--- config.mk ---
export PLATFORM = ihp-sg13g2
export DESIGN_NAME = mem_port_arbiter_flat
export DESIGN_NICKNAME = d
export VERILOG_FILES = /design/src/rtl/mem_port_arbiter_pkg.sv /design/src/rtl/mem_port_arbiter_if.sv /design/src/rtl/mem_port_arbiter_rr_arbiter2.sv /design/src/rtl/mem_port_arbiter.sv /design/src/flat_wrapper.sv
export SDC_FILE = /design/constraint.sdc
export NUM_CORES = 1
export LEC_CHECK = 0
export BUFFER_PORTS_ARGS = -buffer_cell sg13g2_buf_2
export CAP_MARGIN = 40
export CORE_MARGIN = 20
export CORE_UTILIZATION = 53
export CTS_CLUSTER_SIZE = 5
export DETAILED_ROUTE_END_ITERATION = 8
export PLACE_DENSITY = 0.94
export SETUP_SLACK_MARGIN = 0.02
export SYNTH_ARGS = -nofsm -noshare
export SYNTH_HDL_FRONTEND = slang
export SYNTH_SLANG_ARGS = --single-unit
export TNS_END_PERCENT = 10
--- constraint.sdc ---
create_clock -name clk -period 5.7 [get_ports clk]
set_clock_uncertainty 0.05 [all_clocks]
set_input_delay 0.855 -clock clk [delete_from_list [all_inputs] [get_ports clk]]
set_output_delay 0.855 -clock clk [all_outputs]
set_load 0.01 [all_outputs]
--- src/rtl/mem_port_arbiter_pkg.sv ---
`default_nettype none
// ============================================================================
// Module      : mem_bus_pkg
// Description : Shared constants and types for the unified-memory port arbiter.
// Revision    : 1.0 - initial release
// ============================================================================
package mem_bus_pkg;

    localparam int DEFAULT_ADDR_W = 32;
    localparam int DEFAULT_DATA_W = 32;
    localparam int TO_W           = 8;

    localparam logic [1:0] ST_IDLE = 2'd0;
    localparam logic [1:0] ST_BUSY = 2'd1;
    localparam logic [1:0] ST_RESP = 2'd2;

    typedef enum logic [1:0] {
        S_IDLE = ST_IDLE,
        S_BUSY = ST_BUSY,
        S_RESP = ST_RESP
    } state_t;

endpackage
`default_nettype wire

--- src/rtl/mem_port_arbiter_if.sv ---
`default_nettype none
// ============================================================================
// Module      : mem_port_arbiter_if
// Description : Two master ports plus the memory-side handshake of the arbiter.
// Revision    : 1.0 - initial release
// ============================================================================
interface mem_port_arbiter_if
    import mem_bus_pkg::*;
#(
    parameter int ADDR_W = DEFAULT_ADDR_W,
    parameter int DATA_W = DEFAULT_DATA_W
);
    logic              m0_req;
    logic              m0_we;
    logic [ADDR_W-1:0] m0_addr;
    logic [DATA_W-1:0] m0_wdata;
    logic              m0_ack;
    logic              m0_err;
    logic [DATA_W-1:0] m0_rdata;

    logic              m1_req;
    logic              m1_we;
    logic [ADDR_W-1:0] m1_addr;
    logic [DATA_W-1:0] m1_wdata;
    logic              m1_ack;
    logic              m1_err;
    logic [DATA_W-1:0] m1_rdata;

    logic              mem_req;
    logic              mem_we;
    logic [ADDR_W-1:0] mem_addr;
    logic [DATA_W-1:0] mem_wdata;
    logic              mem_ack;
    logic [DATA_W-1:0] mem_rdata;

    // Arbiter view
    modport slave (
        input  m0_req, m0_we, m0_addr, m0_wdata,
        output m0_ack, m0_err, m0_rdata,
        input  m1_req, m1_we, m1_addr, m1_wdata,
        output m1_ack, m1_err, m1_rdata,
        output mem_req, mem_we, mem_addr, mem_wdata,
        input  mem_ack, mem_rdata
    );

    // Environment view: masters and memory
    modport master (
        output m0_req, m0_we, m0_addr, m0_wdata,
        input  m0_ack, m0_err, m0_rdata,
        output m1_req, m1_we, m1_addr, m1_wdata,
        input  m1_ack, m1_err, m1_rdata,
        input  mem_req, mem_we, mem_addr, mem_wdata,
        output mem_ack, mem_rdata
    );

endinterface
`default_nettype wire

--- src/rtl/mem_port_arbiter_rr_arbiter2.sv ---
`default_nettype none
// ============================================================================
// Module      : rr_arbiter2
// Description : Two-input round-robin grant; a tie goes to the master not served last.
// Revision    : 1.0 - initial release
// ============================================================================
module rr_arbiter2 (
    input  wire logic [1:0] req,
    input  wire logic       last_grant,
    output logic            gnt_valid,
    output logic            gnt_idx
);

    always_comb begin
        gnt_valid = |req;
        if (req == 2'b11) begin
            gnt_idx = ~last_grant;
        end else begin
            gnt_idx = req[1];
        end
    end

endmodule
`default_nettype wire

--- src/rtl/mem_port_arbiter.sv ---
`default_nettype none
// ============================================================================
// Module      : mem_port_arbiter
// Description : Round-robin sharing of the single-ported memory between two masters.
// Revision    : 1.0 - initial release
// ============================================================================
module mem_port_arbiter
    import mem_bus_pkg::*;
#(
    parameter int ADDR_W  = DEFAULT_ADDR_W,
    parameter int DATA_W  = DEFAULT_DATA_W,
    parameter int TIMEOUT = 255
) (
    input  wire logic          clk,
    input  wire logic          rst,
    mem_port_arbiter_if.slave  bus,
    output logic               busy,
    output logic               owner
);

    localparam logic [TO_W-1:0] c_TO_LAST = TO_W'(TIMEOUT - 1);

    state_t            r_state;
    logic              r_last_grant;
    logic [TO_W-1:0]   r_cnt;
    logic              r_mem_req;
    logic              r_mem_we;
    logic [ADDR_W-1:0] r_mem_addr;
    logic [DATA_W-1:0] r_mem_wdata;
    logic              r_ack0;
    logic              r_ack1;
    logic              r_err0;
    logic              r_err1;
    logic [DATA_W-1:0] r_rdata0;
    logic [DATA_W-1:0] r_rdata1;

    logic              w_gnt_valid;
    logic              w_gnt_idx;
    logic              w_we;
    logic [ADDR_W-1:0] w_addr;
    logic [DATA_W-1:0] w_wdata;

    rr_arbiter2 u_rr_arbiter2 (
        .req        ({bus.m1_req, bus.m0_req}),
        .last_grant (r_last_grant),
        .gnt_valid  (w_gnt_valid),
        .gnt_idx    (w_gnt_idx)
    );

    assign w_we    = w_gnt_idx ? bus.m1_we    : bus.m0_we;
    assign w_addr  = w_gnt_idx ? bus.m1_addr  : bus.m0_addr;
    assign w_wdata = w_gnt_idx ? bus.m1_wdata : bus.m0_wdata;

    always_ff @(posedge clk or posedge rst) begin
        if (rst) begin
            r_state      <= S_IDLE;
            r_last_grant <= 1'b1;
            r_cnt        <= '0;
            r_mem_req    <= 1'b0;
            r_mem_we     <= 1'b0;
            r_mem_addr   <= '0;
            r_mem_wdata  <= '0;
            r_ack0       <= 1'b0;
            r_ack1       <= 1'b0;
            r_err0       <= 1'b0;
            r_err1       <= 1'b0;
            r_rdata0     <= '0;
            r_rdata1     <= '0;
            busy         <= 1'b0;
            owner        <= 1'b0;
        end else begin
            // Completion flags are single-cycle pulses
            r_ack0 <= 1'b0;
            r_ack1 <= 1'b0;
            r_err0 <= 1'b0;
            r_err1 <= 1'b0;
            case (r_state)
                S_IDLE: begin
                    if (w_gnt_valid) begin
                        r_mem_req    <= 1'b1;
                        r_mem_we     <= w_we;
                        r_mem_addr   <= w_addr;
                        r_mem_wdata  <= w_wdata;
                        owner        <= w_gnt_idx;
                        r_last_grant <= w_gnt_idx;
                        r_cnt        <= '0;
                        busy         <= 1'b1;
                        r_state      <= S_BUSY;
                    end
                end
                S_BUSY: begin
                    // An ack on the final timeout cycle takes priority over the abort
                    if (bus.mem_ack) begin
                        r_mem_req <= 1'b0;
                        if (owner) begin
                            r_ack1   <= 1'b1;
                            r_rdata1 <= bus.mem_rdata;
                        end else begin
                            r_ack0   <= 1'b1;
                            r_rdata0 <= bus.mem_rdata;
                        end
                        r_state <= S_RESP;
                    end else if (r_cnt == c_TO_LAST) begin
                        r_mem_req <= 1'b0;
                        if (owner) begin
                            r_ack1   <= 1'b1;
                            r_err1   <= 1'b1;
                            r_rdata1 <= '0;
                        end else begin
                            r_ack0   <= 1'b1;
                            r_err0   <= 1'b1;
                            r_rdata0 <= '0;
                        end
                        r_state <= S_RESP;
                    end else begin
                        r_cnt <= r_cnt + TO_W'(1);
                    end
                end
                S_RESP: begin
                    busy    <= 1'b0;
                    r_state <= S_IDLE;
                end
                default: begin
                    r_mem_req <= 1'b0;
                    busy      <= 1'b0;
                    r_state   <= S_IDLE;
                end
            endcase
        end
    end

    assign bus.mem_req   = r_mem_req;
    assign bus.mem_we    = r_mem_we;
    assign bus.mem_addr  = r_mem_addr;
    assign bus.mem_wdata = r_mem_wdata;
    assign bus.m0_ack    = r_ack0;
    assign bus.m0_err    = r_err0;
    assign bus.m0_rdata  = r_rdata0;
    assign bus.m1_ack    = r_ack1;
    assign bus.m1_err    = r_err1;
    assign bus.m1_rdata  = r_rdata1;

endmodule
`default_nettype wire

--- src/flat_wrapper.sv ---
// flat-port wrapper written by rule: the top's interface ports become plain ports
module mem_port_arbiter_flat import mem_bus_pkg::*;
#(
    parameter int ADDR_W  = DEFAULT_ADDR_W,
    parameter int DATA_W  = DEFAULT_DATA_W,
    parameter int TIMEOUT = 255
)
  (clk, rst, busy, owner, bus_m0_req, bus_m0_we, bus_m0_addr, bus_m0_wdata, bus_m0_ack, bus_m0_err, bus_m0_rdata, bus_m1_req, bus_m1_we, bus_m1_addr, bus_m1_wdata, bus_m1_ack, bus_m1_err, bus_m1_rdata, bus_mem_req, bus_mem_we, bus_mem_addr, bus_mem_wdata, bus_mem_ack, bus_mem_rdata);
  mem_port_arbiter_if #(.ADDR_W(ADDR_W), .DATA_W(DATA_W)) bus_i ();
  input  wire logic clk;
  input  wire logic rst;
  output logic busy;
  output logic owner;
  input wire logic [$bits(bus_i.m0_req)-1:0] bus_m0_req;
  input wire logic [$bits(bus_i.m0_we)-1:0] bus_m0_we;
  input wire logic [$bits(bus_i.m0_addr)-1:0] bus_m0_addr;
  input wire logic [$bits(bus_i.m0_wdata)-1:0] bus_m0_wdata;
  output wire logic [$bits(bus_i.m0_ack)-1:0] bus_m0_ack;
  output wire logic [$bits(bus_i.m0_err)-1:0] bus_m0_err;
  output wire logic [$bits(bus_i.m0_rdata)-1:0] bus_m0_rdata;
  input wire logic [$bits(bus_i.m1_req)-1:0] bus_m1_req;
  input wire logic [$bits(bus_i.m1_we)-1:0] bus_m1_we;
  input wire logic [$bits(bus_i.m1_addr)-1:0] bus_m1_addr;
  input wire logic [$bits(bus_i.m1_wdata)-1:0] bus_m1_wdata;
  output wire logic [$bits(bus_i.m1_ack)-1:0] bus_m1_ack;
  output wire logic [$bits(bus_i.m1_err)-1:0] bus_m1_err;
  output wire logic [$bits(bus_i.m1_rdata)-1:0] bus_m1_rdata;
  output wire logic [$bits(bus_i.mem_req)-1:0] bus_mem_req;
  output wire logic [$bits(bus_i.mem_we)-1:0] bus_mem_we;
  output wire logic [$bits(bus_i.mem_addr)-1:0] bus_mem_addr;
  output wire logic [$bits(bus_i.mem_wdata)-1:0] bus_mem_wdata;
  input wire logic [$bits(bus_i.mem_ack)-1:0] bus_mem_ack;
  input wire logic [$bits(bus_i.mem_rdata)-1:0] bus_mem_rdata;
  assign bus_i.m0_req = bus_m0_req;
  assign bus_i.m0_we = bus_m0_we;
  assign bus_i.m0_addr = bus_m0_addr;
  assign bus_i.m0_wdata = bus_m0_wdata;
  assign bus_m0_ack = bus_i.m0_ack;
  assign bus_m0_err = bus_i.m0_err;
  assign bus_m0_rdata = bus_i.m0_rdata;
  assign bus_i.m1_req = bus_m1_req;
  assign bus_i.m1_we = bus_m1_we;
  assign bus_i.m1_addr = bus_m1_addr;
  assign bus_i.m1_wdata = bus_m1_wdata;
  assign bus_m1_ack = bus_i.m1_ack;
  assign bus_m1_err = bus_i.m1_err;
  assign bus_m1_rdata = bus_i.m1_rdata;
  assign bus_mem_req = bus_i.mem_req;
  assign bus_mem_we = bus_i.mem_we;
  assign bus_mem_addr = bus_i.mem_addr;
  assign bus_mem_wdata = bus_i.mem_wdata;
  assign bus_i.mem_ack = bus_mem_ack;
  assign bus_i.mem_rdata = bus_mem_rdata;
  mem_port_arbiter #(.ADDR_W(ADDR_W), .DATA_W(DATA_W), .TIMEOUT(TIMEOUT)) u_core (.clk(clk), .rst(rst), .bus(bus_i), .busy(busy), .owner(owner));
endmodule
==> qor.txt, run 1 <==
status -> complete, but fails checks
violated checks -> max-fanout violations
die area -> 35500 um^2
Num CTS Buffers -> 49
Starting Density -> 0.550
area of the multi-input gates -> 3410 um^2
I/O pins -> 303
first-pass GRT wire length -> 46600 um
CP Max Fanout -> 8
Least-Margin Pin Slew -> 0.296 ns
Crit Path Category -> primary input to flop
nets -> 1164
# DRC -> 0
clock transition at the registers of the reported paths -> 0.02 ns
CTS Hold Bufs -> 0
hold depth -> 1
core area -> 21200 um^2
most frequent CP cell -> buf_1
post-route antenna net violation count -> 0
Req. time, crit path -> 5.87 ns
Resized Gates After CTS -> 0
drt pass-1 iters -> 4
fin. max-slew vios -> 0
Synth Instances -> 617
dpl cells -> 946
net count after synthesis -> 784
cells along the critical path -> buf_2 > nand2b_1 > and3_1 > buf_1 > buf_1 > buf_1 > buf_1 > buf_1 > a22oi_1 > o21ai_1
Seq/Total Area, Yosys -> 0.617
Hold Crit Class -> flop to flop
post-route Metal2 wirelength -> 14900 um
Slowest-stage cell, CP -> and3_1
PortBufs -> 302
largest net degree at the start of global routing -> 17
Critical Path AT -> 2.32 ns
Final Hold Vio Count -> 0
initial antenna violation count -> 0
Netlist Area Pre-Place -> 11700 um^2
filler instances -> 813
tap cells -> 0
Metal4 routed WL -> 1160 um
Layout Cells excl Fill -> 1008
Cell Pwr Density -> 285 nW/um^2
Power, Total -> 4.52 mW
Die Wd -> 188 um
Rows -> 38
Antenna Cells -> 0
GRT Overall Usage -> 0.115
Hold Crit Start -> u_core.bus.m1_rdata[11]
distinct cell type count after synthesis -> 27
worst-skew pair later-pin latency -> 0.36 ns
CTS tree -> done
worst reg2reg setup slack -> 3.76 ns
Reg2Reg Depth -> 9
Routed wire per std cell -> 31.0 um
max-fanout violation count -> 1
synthesized area per cell -> 18.9 um^2
DR WL Metal3 -> 15200 um
total gr overflow -> 0
relative slew slack -> 0.882
Die Y -> 188 um
clock root buffer -> buf_8
final WL -> 31300 um
Leakage Power -> 490 nW
final setup vio count -> 0
Worst Hold Endpoint -> u_core.bus.m1_rdata[11]
Worst setup SP type -> primary input
min Tclk post-route -> 2.15 ns
post-synthesis register bit count -> 147
Detailed Route Iter0 Violations -> 394
reg2reg end -> u_core.bus.mem_wdata[12]
RR Startpoint -> u_core.r_state[0]
Register Area -> 7200 um^2
Vias per Instance -> 6.01
commonest non-fill, non-tap cell in the layout -> buf_2
Max stage delay on crit path -> 0.22 ns
Main synth FF type -> dfrbpq_1
Sum Neg Setup Slack -> 0 ns
DP HPWL -> 24700 um
max_cap viols -> 0
Achievable Freq -> 0.466 GHz
Sink Count -> 147
commonest non-fill, non-tap cells in the layout -> buf_2, dfrbpq_1, inv_1, buf_1, nor2_1
fin crit share -> 0.376
GPL Wtd Cong -> 0.660
Synth warnings -> 1
IR drop worst, VDD -> 2930 uV
RSZ-0062 raised after global routing -> no
htree depth -> 5
post-CTS setup buffers -> 0
area delta synth->final -> 35.8%
CTS Buffer Depth -> 3
CP endpoint kind -> flop
share of cells above drive strength 1 -> 0.349
vias in the first global route -> 6342
Via Count -> 6060
-- synth_stat cells (2+ instances only) --
library cell,number,area share
a21o_1,70,0.076
a22oi_1,65,0.060
and3_1,2,0.0022
buf_1,28,0.017
buf_16,6,0.023
buf_2,4,0.0031
buf_4,6,0.0075
buf_8,3,0.0061
dfrbpq_1,147,0.62
inv_1,74,0.034
nand2_1,34,0.021
nand2b_1,5,0.0039
nand3_1,10,0.0078
nand3b_1,2,0.0022
nand4_1,4,0.0037
nor2_1,73,0.045
nor2b_1,2,0.0016
nor3_1,3,0.0023
o21ai_1,69,0.054
xnor2_1,3,0.0037
-- registers in the layout, indices dropped and copies added, names as in the netlist, 2 cells and up --
register / count
u_core.bus.mem_wdata: 32
u_core.bus.m1_rdata: 32
u_core.bus.mem_addr: 32
u_core.r_cnt: 8
u_core.bus.m0_rdata: 32
u_core.r_state: 2
-- layout make-up --
type                       instances  share of cell area
timing repair buffer             376               0.207
multi-input combinational        349               0.215
clock buffer                      49              0.0948
clock inverter                    13             0.00446
inverter                          74              0.0254
sequential                       147               0.454
-- through the flow --
step	cell area, um^2	utilization	setup slack, ns	hold WS (ns)
after floorplan	11700	-	2.08	0.226
after global placement	14300	0.673	3.37	0.247
after detailed placement	14300	0.673	3.29	0.251
after CTS	15900	0.747	3.64	0.257
after global routing	15900	0.747	3.46	0.262
final	15900	0.747	3.55	0.257
-- worst max-delay path by stage --
stage                     from                        to  slack [ns]
floorplan                  rst         u_core.bus.m0_ack        2.08
global placement    bus_m0_req  u_core.bus.mem_wdata[19]        3.37
detailed placement  bus_m0_req  u_core.bus.mem_wdata[14]        3.29
CTS                 bus_m0_req  u_core.bus.mem_wdata[12]        3.64
global route        bus_m0_req  u_core.bus.mem_wdata[12]        3.46
finish              bus_m0_req  u_core.bus.mem_wdata[12]        3.55
-- per-layer routing --
metal	GRT usage	vias up	share of wire
Metal5	0	-	0
Metal2	0.269	2867	0.48
Metal4	0.00351	0	0.037
Metal3	0.196	215	0.49
Metal1	-	2978	-
-- cells by family after synthesis --
family,share of synthesized area
muxes,0.00155
buffers and inverters,0.0918
AOI/OAI and AO/OA,0.191
and+or+nand+nor,0.0943
DFF,0.617
xor gates and xnor gates,0.00497
-- critical path: cells and delay by family --
kind | cells | cell delay, ns
compound gates | 2 | 0.19
buf+inv | 6 | 0.99
simple gates | 2 | 0.27
-- power breakdown --
group	internal, mW	switching [mW]
sequential	2.04	0.185
combinational	0.488	0.592
clock	0.838	0.369
total	3.37	1.15
Note: power is estimated with default switching activity, not from simulation.
==> run 2, diff against run 1 <==
Settings changed: CORE_UTILIZATION 53 to 49, PLACE_DENSITY 0.94 to 0.88.
Clock period 5.7 ns to 2.1 ns, I/O delays scaled along.
==> run 2 against run 1 <==
Against the previous run: critical path type is now flop to flop; hold slack lost 0.18 ns; largest power group unchanged; die area rose by 6.4%; final area rose by 0.32%; combinational power grew to 2.7 times the previous value; non-clock buffer count increased by 6; power grew to 2.7 times the previous value; register-to-register slack worse by 3.3 ns; first-iteration DRC count shrank 8.6%; core utilization shrank 6.4 points; via count down 0.38%; critical endpoint is now u_core.bus.m0_rdata[14]; the run still ends with max-fanout violations unresolved; largest cell class unchanged.
==> qor.txt, run 2 (synthesized netlist as in run 1, its figures left out) <==
initial antenna violation count -> 0 (unchanged)
Power, Total -> 12.3 mW (+170%)
Hold Crit Class -> primary input to flop
DP HPWL -> 24800 um (about the same)
share of cells above drive strength 1 -> 0.351 (+0.00188)
nets -> 1170 (+0.52%)
core area -> 23300 um^2 (+9.7%)
fin util -> 0.683 (-0.0639)
PortBufs -> 302 (unchanged)
Sink Count -> 147 (unchanged)
tap cells -> 0 (unchanged)
Critical Path AT -> 1.82 ns (-0.50 ns)
max-fanout violation count -> 1 (unchanged)
Leakage Power -> 611 nW (+25%)
Final Hold Vio Count -> 0 (unchanged)
Resized Gates After CTS -> 0 (unchanged)
worst reg2reg setup slack -> 0.47 ns (-3.29 ns)
worst-skew pair later-pin latency -> 0.36 ns (about the same)
RR Startpoint -> u_core.r_state[0]
crit path from -> u_core.r_state[0]
Vias per Instance -> 5.95 (-0.97%)
GRT Overall Usage -> 0.112 (-0.00332)
Via Count -> 6037 (-0.38%)
post-route antenna net violation count -> 0 (unchanged)
area delta synth->final -> 36.2%
Detailed Route Iter0 Violations -> 360 (-8.6%)
largest net degree at the start of global routing -> 17 (unchanged)
min Tclk post-route -> 1.63 ns
Hold Worst Slack -> 0.0741 ns (-0.183 ns)
CP endpoint kind -> flop
most frequent CP cell -> buf_1
total gr overflow -> 0 (unchanged)
post-CTS setup buffers -> 0 (unchanged)
Routed wire per std cell -> 31.9 um (+2.6%)
CTS tree -> done
Metal4 routed WL -> 901 um (-22%)
fin crit share -> 0.775
Starting Density -> 0.501 (-0.0487)
drt pass-1 iters -> 4 (unchanged)
fin. max-slew vios -> 0 (unchanged)
final WL -> 32300 um (+3.2%)
final setup vio count -> 0 (unchanged)
Rows -> 40 (+5.3%)
status -> complete, but fails checks
first-pass GRT wire length -> 47900 um (+2.8%)
CTS Buffer Depth -> 3 (unchanged)
Antenna Cells -> 0 (unchanged)
relative slew slack -> 0.874 (-0.00798)
post-route Metal2 wirelength -> 15400 um (+3.2%)
commonest non-fill, non-tap cells in the layout -> buf_2, dfrbpq_1, inv_1, buf_1, nor2_1
violated checks -> max-fanout violations
vias in the first global route -> 6375 (+0.52%)
IR drop worst, VDD -> 6410 uV (+120%)
max_cap viols -> 0 (unchanged)
RSZ-0062 raised after global routing -> no
Worst setup SP type -> flop
CP Max Fanout -> 8 (unchanged)
Achievable Freq -> 0.614 GHz
clock transition at the registers of the reported paths -> 0.03 ns (about the same)
Req. time, crit path -> 2.29 ns (-3.58 ns)
Least-Margin Pin Slew -> 0.316 ns (+0.0200 ns)
DR WL Metal3 -> 16000 um (+5.2%)
Cell Pwr Density -> 771 nW/um^2 (+170%)
die area -> 37800 um^2 (+6.4%)
Hold Crit Start -> bus_m0_addr[11]
Crit Path Category -> flop to flop
Max stage delay on crit path -> 0.27 ns (+0.05 ns)
Sum Neg Setup Slack -> 0 ns (unchanged)
cells along the critical path -> nor2b_1 > nand2b_1 > buf_1 > a21o_1 > buf_1 > buf_1 > a21o_1
# DRC -> 0 (unchanged)
Die Wd -> 194 um (+3.2%)
Cell Area, Placed -> 14300 um^2 (+0.36%)
Die Y -> 194 um (+3.2%)
Num CTS Buffers -> 49 (unchanged)
clock root buffer -> buf_8
GPL Wtd Cong -> 0.649 (-1.8%)
Slowest-stage cell, CP -> nor2b_1
I/O pins -> 303 (unchanged)
htree depth -> 5 (unchanged)
commonest non-fill, non-tap cell in the layout -> buf_2
final non-filler cell area -> 15900 um^2 (+0.32%)
CTS Hold Bufs -> 0 (unchanged)
-- run 2: cell count changes in the layout (fill, tap and decap cells not counted), sizes merged --
cell,previous run,this run
buf,425,431
-- run 2: final cells by class --
type	count	area (um^2)
inverter	74	405
timing repair buffer	382	3330
multi-input combinational	349	3410
fill	986	7380
sequential	147	7200
clock inverter	13	70.8
clock buffer	49	1500
-- run 2: routing by layer --
metal	track usage	vias up	part of all wire
Metal4	0.00105	2	0.028
Metal2	0.261	2883	0.48
Metal1	-	2986	-
Metal3	0.193	166	0.49
Metal5	0	-	0.000093
-- run 2: worst max-delay path: cells and delay by family, from the launching register on --
kind,cells,cell delay (ns)
AO/OA/AOI/OAI,2,0.39
buffers and inverters,3,0.49
flip-flops,1,0.20
AND/OR/NAND/NOR,2,0.37
-- run 2: final timing paths --
| kind | cells after the start | to |
|---|---|---|
| min in group asynchronous | 3 | u_core.bus.mem_wdata[18] |
| hold / removal | 3 | u_core.bus.mem_addr[11] |
| hold reg to reg | 2 | u_core.r_last_grant |
| max in group asynchronous | 5 | u_core.bus.mem_addr[5] |
| setup / recovery | 7 | u_core.bus.m0_rdata[14] |
| setup reg to reg | 7 | u_core.bus.m0_rdata[14] |
-- run 2: report_power, final --
part / total (mW) / internal (mW) / switching (mW)
clock: 3.28 / 2.27 / 1.01
combinational: 2.95 / 1.33 / 1.61
sequential: 6.05 / 5.55 / 0.501
-- run 2: stage by stage --
stage,worst slack [ns],cells
2_1_floorplan,0.248,617
3_3_place_gp,0.618,952
3_5_place_dp,0.546,952
4_1_cts,0.508,1014
5_1_grt,0.392,1014
6_report,0.472,1014
